**src/rtl/registered_input_pipe_pkg.sv**
```systemverilog
// ============================================================================
// Module  : registered_input_pipe_pkg
// Brief   : Shared slice-state encoding and count-width helper for the pipe.
// Revision: 1.0 - initial release
// ============================================================================
`default_nettype none

package registered_input_pipe_pkg;

    // The encoding doubles as the slice occupancy, so EMPTY/ONE/TWO = 0/1/2.
    typedef enum logic [1:0] {
        EMPTY = 2'd0,
        ONE   = 2'd1,
        TWO   = 2'd2
    } slice_state_e;

    localparam int OCC_W = 2;

    function automatic int count_width(input int stages);
        return $clog2(2 * stages + 1);
    endfunction

endpackage : registered_input_pipe_pkg

`default_nettype wire

```
**src/rtl/skid_slice.sv**
```systemverilog
// ============================================================================
// Module  : skid_slice
// Brief   : Two-entry skid register slice; all outputs come straight from flops.
// Revision: 1.0 - initial release
// ============================================================================
`default_nettype none

module skid_slice
    import registered_input_pipe_pkg::*;
#(
    parameter int WIDTH = 32
) (
    input  logic             i_clk,
    input  logic             i_rst,
    input  logic             i_valid,
    output logic             o_ready,
    input  logic [WIDTH-1:0] i_data,
    output logic             o_valid,
    input  logic             i_ready,
    output logic [WIDTH-1:0] o_data,
    output logic [OCC_W-1:0] o_occ
);

    slice_state_e     state_q;
    logic             ready_q;
    logic             valid_q;
    logic [WIDTH-1:0] main_q;
    logic [WIDTH-1:0] skid_q;

    logic w_in_xfer;
    logic w_out_xfer;

    assign w_in_xfer  = i_valid & ready_q;
    assign w_out_xfer = valid_q & i_ready;

    always_ff @(posedge i_clk or posedge i_rst) begin
        if (i_rst) begin
            state_q <= EMPTY;
            ready_q <= 1'b0;
            valid_q <= 1'b0;
            main_q  <= '0;
            skid_q  <= '0;
        end else begin
            case (state_q)
                EMPTY: begin
                    // ready_q is low only for the first cycle after reset
                    ready_q <= 1'b1;
                    if (w_in_xfer) begin
                        state_q <= ONE;
                        main_q  <= i_data;
                        valid_q <= 1'b1;
                    end
                end
                ONE: begin
                    if (w_in_xfer && !w_out_xfer) begin
                        state_q <= TWO;
                        skid_q  <= i_data;
                        ready_q <= 1'b0;
                    end else if (!w_in_xfer && w_out_xfer) begin
                        state_q <= EMPTY;
                        valid_q <= 1'b0;
                    end else if (w_in_xfer && w_out_xfer) begin
                        main_q <= i_data;
                    end
                end
                TWO: begin
                    if (w_out_xfer) begin
                        state_q <= ONE;
                        main_q  <= skid_q;
                        ready_q <= 1'b1;
                    end
                end
                default: begin
                    state_q <= EMPTY;
                    ready_q <= 1'b0;
                    valid_q <= 1'b0;
                end
            endcase
        end
    end

    assign o_ready = ready_q;
    assign o_valid = valid_q;
    assign o_data  = main_q;
    assign o_occ   = state_q;

endmodule : skid_slice

`default_nettype wire

```
**src/rtl/registered_input_pipe.sv**
```systemverilog
// ============================================================================
// Module  : registered_input_pipe
// Brief   : Chain of STAGES skid slices with a total-occupancy counter.
// Revision: 1.0 - initial release
// ============================================================================
`default_nettype none

module registered_input_pipe
    import registered_input_pipe_pkg::*;
#(
    parameter int WIDTH  = 32,
    parameter int STAGES = 3
) (
    input  logic                              i_clk,
    input  logic                              i_rst,
    input  logic                              i_valid,
    output logic                              o_ready,
    input  logic [WIDTH-1:0]                  i_data,
    output logic                              o_valid,
    input  logic                              i_ready,
    output logic [WIDTH-1:0]                  o_data,
    output logic [$clog2(2*STAGES+1)-1:0]     o_count
);

    localparam int CNT_W = count_width(STAGES);

    // Index k is the handshake between slice k-1 and slice k.
    logic [STAGES:0] w_valid;
    logic [STAGES:0] w_ready;
    logic [WIDTH-1:0] w_data [0:STAGES];
    logic [OCC_W-1:0] w_occ  [0:STAGES-1];
    logic [CNT_W-1:0] w_sum;

    assign w_valid[0]      = i_valid;
    assign w_data[0]       = i_data;
    assign w_ready[STAGES] = i_ready;

    generate
        for (genvar g = 0; g < STAGES; g++) begin : g_slice
            skid_slice #(
                .WIDTH (WIDTH)
            ) u_slice (
                .i_clk   (i_clk),
                .i_rst   (i_rst),
                .i_valid (w_valid[g]),
                .o_ready (w_ready[g]),
                .i_data  (w_data[g]),
                .o_valid (w_valid[g+1]),
                .i_ready (w_ready[g+1]),
                .o_data  (w_data[g+1]),
                .o_occ   (w_occ[g])
            );
        end
    endgenerate

    always_comb begin
        w_sum = '0;
        for (int k = 0; k < STAGES; k++) begin
            w_sum = w_sum + CNT_W'(w_occ[k]);
        end
    end

    assign o_ready = w_ready[0];
    assign o_valid = w_valid[STAGES];
    assign o_data  = w_data[STAGES];
    assign o_count = w_sum;

endmodule : registered_input_pipe

`default_nettype wire

```
**config.mk**
```make
export PLATFORM = ihp-sg13g2
export DESIGN_NAME = registered_input_pipe
export DESIGN_NICKNAME = d
export VERILOG_FILES = /design/src/rtl/registered_input_pipe_pkg.sv /design/src/rtl/skid_slice.sv /design/src/rtl/registered_input_pipe.sv
export SDC_FILE = /design/constraint.sdc
export NUM_CORES = 1
export LEC_CHECK = 0
export BUFFER_PORTS_ARGS = -buffer_cell sg13g2_buf_1
export CORE_MARGIN = 22
export CORE_UTILIZATION = 60
export CTS_CLUSTER_DIAMETER = 100
export DETAILED_ROUTE_END_ITERATION = 16
export PLACE_DENSITY_LB_ADDON = 0.12
export SLEW_MARGIN = 20
export SYNTH_ARGS = -nofsm -noshare
export SYNTH_HDL_FRONTEND = slang
export SYNTH_SLANG_ARGS = --single-unit
```
**constraint.sdc**
```tcl
create_clock -name i_clk -period 12.87 [get_ports i_clk]
set_input_delay 2.574 -clock i_clk [delete_from_list [all_inputs] [get_ports i_clk]]
set_output_delay 2.574 -clock i_clk [all_outputs]
set_load 0.02 [all_outputs]
```
# ---- Yosys cells after proc, flatten, opt, wreduce, memory -nomap -nowiden
# Index checks and enable logic that the tools add are counted.
dict set report totals {
  regBits 204
  input_bits 36
  output_inout_bits 37
  elab_cells 138
}
dict set report classes {
  addsub 2
  eq_ne 30
  mux 50
  n_bitwise 7
  n_reduce_logical 34
}
# op count
set ops {}
lappend ops {{$mux 32} 15}
lappend ops {{$pmux 32 s3} 3}
lappend ops {{$ne 2x1->1 const B} 13}
lappend ops {{$mux 2} 10}
lappend ops {{$pmux 1 s3} 6}
lappend ops {{$pmux 2 s3} 3}
lappend ops {{$reduce_and 6->1} 3}
lappend ops {{$ne 2x2->1 const B} 8}
lappend ops {{$mux 1} 13}
lappend ops {{$reduce_and 2->1} 6}
lappend ops {{$reduce_and 4->1} 3}
lappend ops {{$logic_and 1x1->1} 9}
lappend ops {{$ne 3x1->1 const B} 3}
lappend ops {{$reduce_and 3->1} 3}
lappend ops {{$reduce_bool 3->1} 3}
lappend ops {{$eq 2x1->1 const B} 3}
lappend ops {{$eq 2x2->1 const B} 3}
lappend ops {{$logic_not 2->1} 3}
lappend ops {{$and 1x1->1} 4}
lappend ops {{$logic_not 1->1} 4}
lappend ops {{$add 2x2->3} 1}
lappend ops {{$add 3x2->3} 1}
lappend ops {{$not 1->1} 3}

# ---- Longest topological paths before layout
# Gate-level depths: netlist of run 1.
dict set report logic_depth {
  depth_word 6
  ltp_mapped 7
  mapped_depth_nobuf 4
}

# ---- Cells and area by module
# Synthesis of run 1 repeated with hierarchy kept, for this count alone.
dict set report hier_totals {
  cells_unflattened 612
  area_unflattened_um2 16558.1
}
# mod n_inst cells_per_inst area_each_um2
set by_module_without_submodules {}
lappend by_module_without_submodules {{skid_slice at g_slice[0].u_slice ...} 2 199 5441.3}
lappend by_module_without_submodules {{skid_slice at g_slice[2].u_slice} 1 199 5503.1}
lappend by_module_without_submodules {registered_input_pipe 1 15 172.4}

# ---- Worst setup path after synthesis of run 1
# Ideal clock, no wire load.
dict set report synth_timing {
  path_kind {input to register}
  start {input port i_valid}
  end {register g_slice[0].u_slice.skid_q[10]}
  setup_time_ns 0.122
  t_arrival_ns 3.212
  path_slack_ns 9.537
  path_stages 6
  n_path_buf 2
  cell_sequence {nand2_1 nor2_2 and3_1 buf_8 buf_8 mux2_1}
}
dict set report synth_between {
  elab_chain_len 3
}
# item line
set synth_lines {}
lappend synth_lines {{from (decl)} registered_input_pipe.sv:16} ;# input logic i_valid,
lappend synth_lines {{$and 1x1->1} skid_slice.sv:33} ;# assign w_in_xfer = i_valid & ready_q;
lappend synth_lines {{$logic_and 1x1->1} skid_slice.sv:55} ;# if (w_in_xfer && !w_out_xfer) begin
lappend synth_lines {{$reduce_and 2->1 (no line)} -}
lappend synth_lines {{to (signal assigned)} skid_slice.sv:57} ;# skid_q <= i_data;
lappend synth_lines {{to (decl)} skid_slice.sv:28} ;# logic [WIDTH-1:0] skid_q;
# Every way passes these cells.
# A chain may end at the register's enable or synchronous reset.

==> run metrics, run 1 <==
register area=9990 sq um; total length of routed Metal4 wires=approximately 130 microns; CP Capture Type=async pin; data arrival time of the worst path=between 3000 and 4000 ps; area of combinational cells with multiple inputs=approximately 6000 sq um; pre-CTS setup slack=between 8000 and 9000 ps; root buffer cell=sg13g2_buf_8; Setup crit start kind=primary input; maximum number of pins on one net before global-route repair=9; number of vias per cell after detailed routing=between 6 and 7; per-instance average area after synthesis=approximately 28 sq um; part of the total power dissipated in sequential elements=between 50% and 60%; number of top-level pins=73; drt wl/cell=approximately 29 microns; fin crit period=approximately 3800 ps; setup fix buffers added after clock tree synthesis=0; HPWL after detailed placement=between 15,000 and 20,000 microns; yosys synthesis warning count=1; antenna violations before repair=0; fraction of power spent switching nets=between 20 and 25%; wire length reported by the detailed router=approximately 22,000 microns; I/O Buffers=about 70; internal power contribution=approximately 2.1 mW; cell area after synthesis=between 15,000 and 20,000 sq um; portion of the post-synthesis area used by sequential elements=between 50% and 60%; FF+latch count, synth=204; Final ANT Viol Nets=0; final count of negative-setup-slack endpoints=0; DRC Markers=0; required arrival time at the worst endpoint=around 13,000 ps; Synth Net Count=648; Max Transition Viols Final=0; global route overflow=0; CTS Sinks=204; skew final=8.92 ps; total routing usage reported by global routing=under 10%; fraction of final layout cells sized beyond drive strength 1=under 10%; number of buffers inserted by hold repair at cts=0; logic gate share of total power=a little over a quarter; Setup Crit Path Kind=in2async; number of fill cells=roughly 1,200; total negative slack for setup checks=0 ps; initial standard-cell utilization of the core=around 60%; Cell Rows=44; worst ir drop on vdd=1680 uV; TritonCTS clock tree=done; result of the run=finished, final reports clean; Final Hold Vio Count=0; routed length on Metal2=about 10,000 microns; vias in the first global route=5,593; crit share post-route=29.2%; max_slew headroom=90.5%; count of vias placed by the detailed router=approximately 4,800; wire length of the first global-routing pass=~36,000 microns; overall power consumption=2.69 mW; Initial DRT Pass Iterations=4; fraction of power consumed by the clock network=19.1%; net count of the finished layout=slightly below 800; number of well-tap cells placed=0; area of the core=about 28,000 sq um; Clock Pin Slew Worst Setup and Hold Paths=around 20 ps; Vert. Die Dim=between 200 and 250 microns; crit path setup slack, layout=between 9000 and 10,000 ps; Worst Hold Slack=around 310 ps; Distinct cells, synth=31; utilization of the core after routing=66.5%; pins over their fanout limit=0; First DRT Iteration DRCs=approximately 110; Leak=about 740 nW; Hold WC Path Type=reg2reg; clock network latency to the later pin of the worst-skew pair=approximately 300 ps; count of H-tree levels built during CTS=2; Sw Pwr=0.577 mW; die width=about 210 microns; actual transition at the worst max-transition pin=237 ps; Cell Pwr Density=about 150 nW/um^2; uppermost routed layer=Metal4; max capacitance violation total=0; synthesis-to-layout area growth=9.38%; RSZ-0062 raised after global routing=false; Detail Route Metal3 WL=11,500 microns; GP Congestion=0.539; die area=between 40,000 and 50,000 sq um; Mapped Cells=between 600 and 700; top achievable clock speed=roughly 270 MHz; critical path peak fanout=8; number of CTS-inserted buffers=31; clk buf depth=3; ANT cells=0; number of gates resized after CTS=0
[power groups by stage]
stage          Combinational [mW]  Sequential [mW]  Clock, mW
4_1_cts                     0.740             1.46      0.521
2_1_floorplan               0.681             1.45          0
3_3_place_gp                0.721             1.45          0
6_report                    0.731             1.45      0.514
3_5_place_dp                0.736             1.46          0
5_1_grt                     0.797             1.48      0.543
[flip-flops by register name (all words and copies together) (netlist names)]
register,count
g_slice.u_slice.o_ready,3
g_slice.u_slice.o_valid,3
g_slice.u_slice.skid_q,96
g_slice.u_slice.o_occ,6
g_slice.u_slice.o_data,96
[critical path: stages]
cell	delay, ps
sg13g2_buf_1	50
sg13g2_inv_1	100
sg13g2_buf_1	200
sg13g2_buf_1	220
sg13g2_buf_1	220
sg13g2_buf_1	250
sg13g2_buf_1	240
[final cells by class]
| cell class | instances | share of cell area (%) |
|---|---|---|
| clock buffer | 33 | 7.50 |
| timing repair buffer | 148 | 5.80 |
| sequential | 204 | 54.0 |
| multi-input combinational | 366 | 32.6 |
| clock inverter | 1 | 0.0588 |
| inverter | 3 | 0.0882 |
[per-stage QoR]
step / instance area (sq um) / instances
3_5_place_dp: 17100 / 721
3_3_place_gp: 17100 / 721
6_report: 18500 / 755
4_1_cts: 18500 / 755
2_1_floorplan: 16900 / 612
5_1_grt: 18500 / 755
[cells in the mapped netlist]
cell type | number | share of area [%]
sg13g2_xnor2_1 | 6 | 0.51
sg13g2_nor2_2 | 4 | 0.26
sg13g2_nor2b_1 | 1 | 0.054
sg13g2_buf_4 | 5 | 0.43
sg13g2_xor2_1 | 1 | 0.086
sg13g2_buf_8 | 20 | 2.8
sg13g2_nand2_2 | 4 | 0.26
sg13g2_nand2b_2 | 2 | 0.17
sg13g2_a21o_1 | 3 | 0.23
sg13g2_mux2_2 | 2 | 0.24
sg13g2_buf_16 | 6 | 1.6
sg13g2_a21oi_1 | 7 | 0.38
sg13g2_or2_1 | 3 | 0.16
sg13g2_nand2_1 | 7 | 0.30
sg13g2_nor2_1 | 9 | 0.39
sg13g2_nand3b_1 | 4 | 0.30
sg13g2_nand3_1 | 2 | 0.11
sg13g2_dfrbpq_1 | 204 | 59
sg13g2_a21oi_2 | 3 | 0.26
sg13g2_buf_1 | 2 | 0.086
sg13g2_and2_1 | 1 | 0.054
sg13g2_nand4_1 | 1 | 0.064
sg13g2_or2_2 | 1 | 0.064
sg13g2_mux2_1 | 286 | 31
sg13g2_inv_1 | 3 | 0.096
sg13g2_nand2b_1 | 6 | 0.32
sg13g2_o21ai_1 | 7 | 0.38
sg13g2_a22oi_1 | 2 | 0.13
sg13g2_nor2b_2 | 3 | 0.23
sg13g2_buf_2 | 6 | 0.32
sg13g2_and3_1 | 1 | 0.075
[worst paths after layout]
path	startpoint	cells after the start	to	slack, ps
max	i_rst	7	g_slice[0].u_slice.skid_q[12]$_DFFE_PP0P_	9120
min	g_slice[2].u_slice.o_data[28]$_DFFE_PP0P_	1	g_slice[2].u_slice.o_data[28]$_DFFE_PP0P_	310
max reg2reg	g_slice[1].u_slice.o_valid$_DFFE_PP0P_	8	g_slice[1].u_slice.skid_q[15]$_DFFE_PP0P_	11060
min reg2reg	g_slice[2].u_slice.o_data[28]$_DFFE_PP0P_	1	g_slice[2].u_slice.o_data[28]$_DFFE_PP0P_	310
max in group i_clk	g_slice[1].u_slice.o_occ[0]$_DFFE_PP0P_	5	o_count[2]	9140
min in group asynchronous	i_rst	2	g_slice[1].u_slice.o_data[27]$_DFFE_PP0P_	2570
[layout by cell type, fill, tap and decap left out, drive strengths merged]
cell type / instances
nand2: 11
nand3b: 4
mux2: 288
and2: 1
nand2b: 8
buf: 181
a22oi: 2
or2: 4
nor2: 13
inv: 4
dfrbpq: 204
nand3: 2
xnor2: 6
a21o: 3
xor2: 1
o21ai: 7
nor2b: 4
a21oi: 10
and3: 1
nand4: 1
[routing by layer]
layer | track usage [%] | vias up
Metal1 | - | 2636
Metal2 | 14.7 | 2160
Metal3 | 12.3 | 24
Metal4 | 0 | 0
Metal5 | 0 | -
[kinds of logic (layout without fill, tap and decap cells)]
family	Yosys count	in the layout	share of synthesized area (%)
xor gates and xnor gates	7	7	0.600
AOI/OAI and AO/OA	22	22	1.36
and+or+nand+nor	49	49	2.80
muxes	288	288	30.9
DFF	204	204	59.0
buffers and inverters	42	185	5.33
No activity file was read; power rests on OpenSTA's default activity.
==> inputs of run 2 (changes only) <==
--- a/config.mk
+++ b/config.mk
@@ -7,7 +7,7 @@
 export LEC_CHECK = 0
 export BUFFER_PORTS_ARGS = -buffer_cell sg13g2_buf_1
 export CORE_MARGIN = 22
-export CORE_UTILIZATION = 60
+export CORE_UTILIZATION = 59
 export CTS_CLUSTER_DIAMETER = 100
 export DETAILED_ROUTE_END_ITERATION = 16
 export PLACE_DENSITY_LB_ADDON = 0.12
==> constraint.sdc (replaced) <==
create_clock -name i_clk -period 3.6 [get_ports i_clk]
set_input_delay 0.72 -clock i_clk [delete_from_list [all_inputs] [get_ports i_clk]]
set_output_delay 0.72 -clock i_clk [all_outputs]
set_load 0.02 [all_outputs]
==> run 2 against run 1 <==
  * Sequential share of layout area about the same
  * Worst hold slack got worse by 39 ps
  * Combinational power increased to 3.6 times the previous value
  * Clock power increased to 3.6 times the previous value
  * First-iteration DRC count increased by 30%
  * Register-to-register slack got worse by 9200 ps
  * Clock skew decreased by 4.1 ps
  * Critical path depth decreased by 1
  * Flip-flop and latch count unchanged
  * Final cell count unchanged
  * Critical endpoint is now o_count[2]
==> run metrics, run 2 (synthesized netlist as in run 1, its figures left out) <==
Max Transition Viols Final=0; Initial DRT Pass Iterations=4; net count of the finished layout=about 800; max capacitance violation total=0; total length of routed Metal4 wires=slightly below 80 microns; required arrival time at the worst endpoint=~2900 ps; result of the run=finished, final reports clean; number of CTS-inserted buffers=31; crit path setup slack, layout=between 1500 and 2000 ps; Min-Delay Endpoint=g_slice[2].u_slice.o_valid$_DFFE_PP0P_; vias in the first global route=around 5,600; crit share post-route=53.9%; pins over their fanout limit=0; wire length reported by the detailed router=around 22,000 microns; ANT cells=0; r2r startpoint=g_slice[2].u_slice.o_occ[0]$_DFFE_PP0P_; top achievable clock speed=between 500 and 600 MHz; area of the core=roughly 28,000 sq um; TritonCTS clock tree=done; data arrival time of the worst path=roughly 1200 ps; drt wl/cell=between 20 and 30 microns; maximum number of pins on one net before global-route repair=9; Vert. Die Dim=roughly 210 microns; number of gates resized after CTS=0; Cell Rows=44; number of vias per cell after detailed routing=about 6.4; DRC Markers=0; RSZ-0062 raised after global routing=false; pre-CTS setup slack=roughly 1400 ps; count of vias placed by the detailed router=4,805; max_slew headroom=between 80% and 90%; number of well-tap cells placed=0; fraction of final layout cells sized beyond drive strength 1=around 7.2%; clk buf depth=3; setup fix buffers added after clock tree synthesis=0; root buffer cell=sg13g2_buf_8; count of H-tree levels built during CTS=2; total negative slack for setup checks=0 ps; Final ANT Viol Nets=0; commonest non-fill, non-tap cells in the layout=286 x sg13g2_mux2_1, 204 x sg13g2_dfrbpq_1, 148 x sg13g2_buf_1, 28 x sg13g2_buf_16, 9 x sg13g2_nor2_1; Final Hold Vio Count=0; antenna violations before repair=0; die area=~46,000 sq um; depth of the worst hold-timing path=1; Leak=~750 nW; fin crit period=just under 2000 ps; worst reg2reg path endpoint=g_slice[2].u_slice.skid_q[15]$_DFFE_PP0P_; Setup crit start kind=flop; Cell Pwr Density=~520 nW/um^2; actual transition at the worst max-transition pin=roughly 260 ps; I/O Buffers=slightly above 70; wire length of the first global-routing pass=between 30,000 and 40,000 microns; origin of the worst setup path=g_slice[2].u_slice.o_occ[0]$_DFFE_PP0P_; uppermost routed layer=Metal4; CTS Sinks=between 200 and 250; CP Capture Type=output pin; skew final=around 4.8 ps; total routing usage reported by global routing=~6.7%; startpoint of the worst hold path=g_slice[2].u_slice.o_occ[0]$_DFFE_PP0P_; synthesis-to-layout area growth=9.39%; utilization of the core after routing=between 60% and 70%; initial standard-cell utilization of the core=around three fifths; routed length on Metal2=between 10,000 and 15,000 microns; Setup Crit Path Kind=reg2out; global route overflow=0; die width=between 200 and 250 microns; commonest non-fill, non-tap cell in the layout=sg13g2_mux2_1; final count of negative-setup-slack endpoints=0; Worst Reg2Reg Path Length in Cells=7; First DRT Iteration DRCs=between 100 and 150; Detail Route Metal3 WL=12,000 microns; Clock Pin Slew Worst Setup and Hold Paths=about 30 ps; critical path peak fanout=8; clock network latency to the later pin of the worst-skew pair=roughly 300 ps; slack of the worst reg-to-reg path=1840 ps; GP Congestion=roughly 0.53; worst ir drop on vdd=roughly 5800 uV; number of top-level pins=73; HPWL after detailed placement=about 17,000 microns; number of buffers inserted by hold repair at cts=0; Hold WC Path Type=reg2reg
[run 2: layout make-up]
class                   count  area (sq um)
repair buffers            148          1070
multi-input cells         366          6030
fillers                  1199          9580
clock buffers              33          1390
flip-flops and latches    204          9990
inverters                   3          18.1
clock inverters             1          10.9
[run 2: per-stage QoR]
stage	area [sq um]	hold slack, ps	power (mW)	instances
CTS	18500	277	9.72	755
finish	18500	272	9.64	755
floorplan	16900	299	7.58	612
global placement	17100	266	7.75	721
global route	18500	292	10.1	755
detailed placement	17100	270	7.85	721
[run 2: worst max-delay path, stage by stage, from the launching register on]
cell and delay [ps]:
sg13g2_dfrbpq_1 170, sg13g2_buf_1 160, sg13g2_o21ai_1 130, sg13g2_nand2_1 120
sg13g2_nand4_1 70, sg13g2_nor2b_1 120, sg13g2_buf_1 140
[run 2: how the worst max path moves through the flow]
stage,cells after the start,slack (ps),end
floorplan,1,920,g_slice[0].u_slice.o_data[0]$_DFFE_PP0P_
global placement,8,1480,g_slice[2].u_slice.skid_q[14]$_DFFE_PP0P_
detailed placement,8,1380,g_slice[2].u_slice.skid_q[15]$_DFFE_PP0P_
CTS,6,1610,o_count[2]
global route,6,1490,o_count[2]
finish,6,1660,o_count[2]
[run 2: power breakdown]
group          switching [mW]  internal (mW)
sequential              0.466           4.71
clock                   0.620           1.23
combinational           0.985           1.63
total                    2.07           7.57
[run 2: per-layer routing]
layer / track usage [%] / vias up
Metal5: 0 / -
Metal4: 0 / 0
Metal3: 12.7 / 18
Metal2: 14.0 / 2164
Metal1: - / 2623
==> inputs of run 3 (changes only) <==
--- a/config.mk
+++ b/config.mk
@@ -5,6 +5,7 @@
 export SDC_FILE = /design/constraint.sdc
 export NUM_CORES = 1
 export LEC_CHECK = 0
+export ABC_AREA = 1
 export BUFFER_PORTS_ARGS = -buffer_cell sg13g2_buf_1
 export CORE_MARGIN = 22
 export CORE_UTILIZATION = 59
==> constraint.sdc (replaced) <==
create_clock -name i_clk -period 1.8 [get_ports i_clk]
set_input_delay 0.36 -clock i_clk [delete_from_list [all_inputs] [get_ports i_clk]]
set_output_delay 0.36 -clock i_clk [all_outputs]
set_load 0.02 [all_outputs]
==> run 3 against run 2 <==
  * Global-route usage is 0.43 points higher
  * Wire length is 8.6% higher
  * Critical path type unchanged
  * Sequential share of layout area is 1.9 points lower
  * Clock skew hardly changed
  * Largest cell class unchanged
  * Total power is 1.1% higher
  * Setup slack worse by 1400 ps
==> run metrics, run 3 <==
GP Congestion=0.503; Hold WC Path Type=in2reg; total routing usage reported by global routing=under 10%; critical path peak fanout=5; DRC Markers=0; compound-cell area share of the yosys netlist=between 10% and 20%; depth of the worst hold-timing path=3; Synth Net Count=1,108; count of vias placed by the detailed router=6,806; pins over their fanout limit=0; portion of synthesized cell area occupied by the leading cell type=between 50% and 60%; clock network latency to the later pin of the worst-skew pair=around 300 ps; portion of the post-synthesis area used by sequential elements=roughly 57%; Metal4 capacity usage during global routing=0%; top cell types by occurrence after synthesis=267 x sg13g2_nand2_1, 258 x sg13g2_o21ai_1, 204 x sg13g2_dfrbpq_1; largest cells by area after synthesis=sg13g2_dfrbpq_1 57%, sg13g2_o21ai_1 13%, sg13g2_nand2_1 11%, sg13g2_buf_8 4.6%, sg13g2_inv_1 4.4%; Worst Reg2Reg Path Length in Cells=9; Vert. Die Dim=between 200 and 250 microns; Initial DRT Pass Iterations=4; post-synthesis simple-gate area fraction=~14%; global route overflow=0; commonest non-fill, non-tap cells in the layout=267 x sg13g2_nand2_1, 258 x sg13g2_o21ai_1, 204 x sg13g2_dfrbpq_1, 191 x sg13g2_buf_1, 141 x sg13g2_inv_1; synthesis-to-layout area growth=10.4%; Max Transition Viols Final=0; die area=around 47,000 sq um; TritonCTS clock tree=done; Final ANT Viol Nets=0; number of fill cells=about 1,500; maximum number of pins on one net before global-route repair=9; xor-xnor portion of the synthesized cell area=less than 1%; number of well-tap cells placed=0; fin crit period=between 1500 and 2000 ps; data arrival time of the worst path=around 1200 ps; Leak=727 nW; Setup Crit Path Kind=reg2out; number of gates resized after CTS=0; First DRT Iteration DRCs=181; die width=between 200 and 250 microns; Cell Rows=45; crit share post-route=between 80 and 90%; ANT cells=0; total negative slack for setup checks=0 ps; root buffer cell=sg13g2_buf_8; CP Capture Type=output pin; register area=about 10000 sq um; Yosys top cell by area=sg13g2_dfrbpq_1; I/O Buffers=72; RSZ-0062 raised after global routing=false; skew final=5.28 ps; cell with the biggest individual delay on the critical path=sg13g2_dfrbpq_1; Final Hold Vio Count=0; number of buffers inserted by hold repair at cts=0; yosys synthesis warning count=1; area of the core=about 29,000 sq um; Distinct cells, synth=21; fraction of final layout cells sized beyond drive strength 1=5.37%; wire length reported by the detailed router=24,100 microns; required arrival time at the worst endpoint=between 1000 and 1500 ps; FF+latch count, synth=approximately 200; net count of the finished layout=roughly 1,300; CTS Sinks=~200; commonest non-fill, non-tap cell in the layout=sg13g2_nand2_1; routed length on Metal2=11,600 microns; initial standard-cell utilization of the core=about three fifths; largest stage delay on the critical path=around 220 ps; max_slew headroom=between 80 and 90%; number of vias per cell after detailed routing=~5.5; pre-CTS setup slack=around 380 ps; result of the run=finished, final reports clean; share of synthesized area spent on multiplexers=0%; utilization of the core after routing=between 60% and 70%; count of H-tree levels built during CTS=2; largest family of logic cells by synthesized area=compound AO/OA/AOI/OAI gates; Metal3 routing resource usage after global routing=13.3%; worst ir drop on vdd=around 14,000 uV; clk buf depth=3; number of CTS-inserted buffers=31; antenna violations before repair=0; per-instance average area after synthesis=approximately 16 sq um; total length of routed Metal4 wires=between 100 and 150 microns; drt wl/cell=19.3 microns; Setup crit start kind=flop; crit path setup slack, layout=roughly 260 ps; Cell Pwr Density=roughly 500 nW/um^2; top achievable clock speed=roughly 650 MHz; number of top-level pins=73; area of combinational cells with multiple inputs=approximately 5400 sq um; cell with the most instances after synthesis=sg13g2_nand2_1; Post-synth top flop=sg13g2_dfrbpq_1; max capacitance violation total=0; final count of negative-setup-slack endpoints=0; wire length of the first global-routing pass=~40,000 microns; busiest grt layer=Metal2; setup fix buffers added after clock tree synthesis=0; Metal2 usage=roughly 15%; Detail Route Metal3 WL=about 12,000 microns; actual transition at the worst max-transition pin=around 290 ps; Clock Pin Slew Worst Setup and Hold Paths=30 ps; Mapped Cells=approximately 1,100; vias in the first global route=approximately 7,100; worst-path cell chain=inv_1 -> o21ai_1 -> nand3_1 -> nand2b_1 -> nand2_1 -> buf_1; cell area after synthesis=17,400 sq um; HPWL after detailed placement=roughly 19,000 microns
-- run 3: cell types whose count changed in the layout (fill, tap and decap cells not counted), sizes merged, moves of 41 or more --
cell / previous run / this run
a21oi: 10 / 51
buf: 181 / 243
inv: 4 / 148
mux2: 288 / 0
nand2: 11 / 271
nor2: 13 / 56
o21ai: 7 / 258
-- run 3: per-layer routing --
metal	vias up	share of wire, %
Metal3	33	51
Metal1	3916	-
Metal5	-	0.021
Metal4	2	0.51
Metal2	2855	48
-- run 3: report_power, final --
group          internal [mW]  total (mW)  switching (mW)
combinational         0.0412       0.133          0.0921
sequential              5.91        5.91         0.00127
clock                   2.45        3.70            1.25
-- run 3: cells by family (layout without fill, tap and decap cells) --
| family | after synthesis | in the layout |
|---|---|---|
| flops | 204 | 204 |
| xor+xnor | 4 | 4 |
| simple gates | 339 | 339 |
| compound gates | 310 | 310 |
| buf+inv | 215 | 391 |
-- run 3: stage by stage --
step	total power [mW]	std cells	cell area, sq um	hold WS (ps)
5_1_grt	9.96	1248	19200	231
3_5_place_dp	6.09	1214	17800	280
4_1_cts	9.78	1248	19200	231
3_3_place_gp	6.09	1214	17800	276
2_1_floorplan	6.03	1072	17400	267
6_report	9.74	1248	19200	254
-- run 3: worst paths after layout --
check,slack (ps),start,to
setup reg to reg,490,g_slice[2].u_slice.o_occ[1]$_DFFE_PP0P_,g_slice[2].u_slice.o_data[12]$_DFFE_PP0P_
hold reg to reg,290,g_slice[1].u_slice.o_data[11]$_DFFE_PP0P_,g_slice[1].u_slice.o_data[11]$_DFFE_PP0P_
min in group asynchronous,420,i_rst,g_slice[0].u_slice.skid_q[14]$_DFFE_PP0P_
hold / removal,250,i_data[27],g_slice[0].u_slice.skid_q[27]$_DFFE_PP0P_
setup / recovery,260,g_slice[2].u_slice.o_occ[0]$_DFFE_PP0P_,o_count[2]
max in group asynchronous,910,i_rst,g_slice[0].u_slice.o_ready$_DFFE_PP0P_
-- run 3: final cells by class --
| class | count | area share, % |
|---|---|---|
| clock inverter | 1 | 0.0567 |
| inverter | 147 | 4.26 |
| timing repair buffer | 210 | 8.35 |
| sequential | 204 | 52.0 |
| clock buffer | 33 | 7.23 |
| multi-input combinational | 653 | 28.1 |
-- run 3: critical path: cells and delay by family, from the launching register on --
| kind | cells | cell delay (ps) |
|---|---|---|
| and+or+nand+nor | 3 | 220 |
| buffers and inverters | 2 | 240 |
| AOI/OAI and AO/OA | 1 | 200 |
| DFF | 1 | 220 |
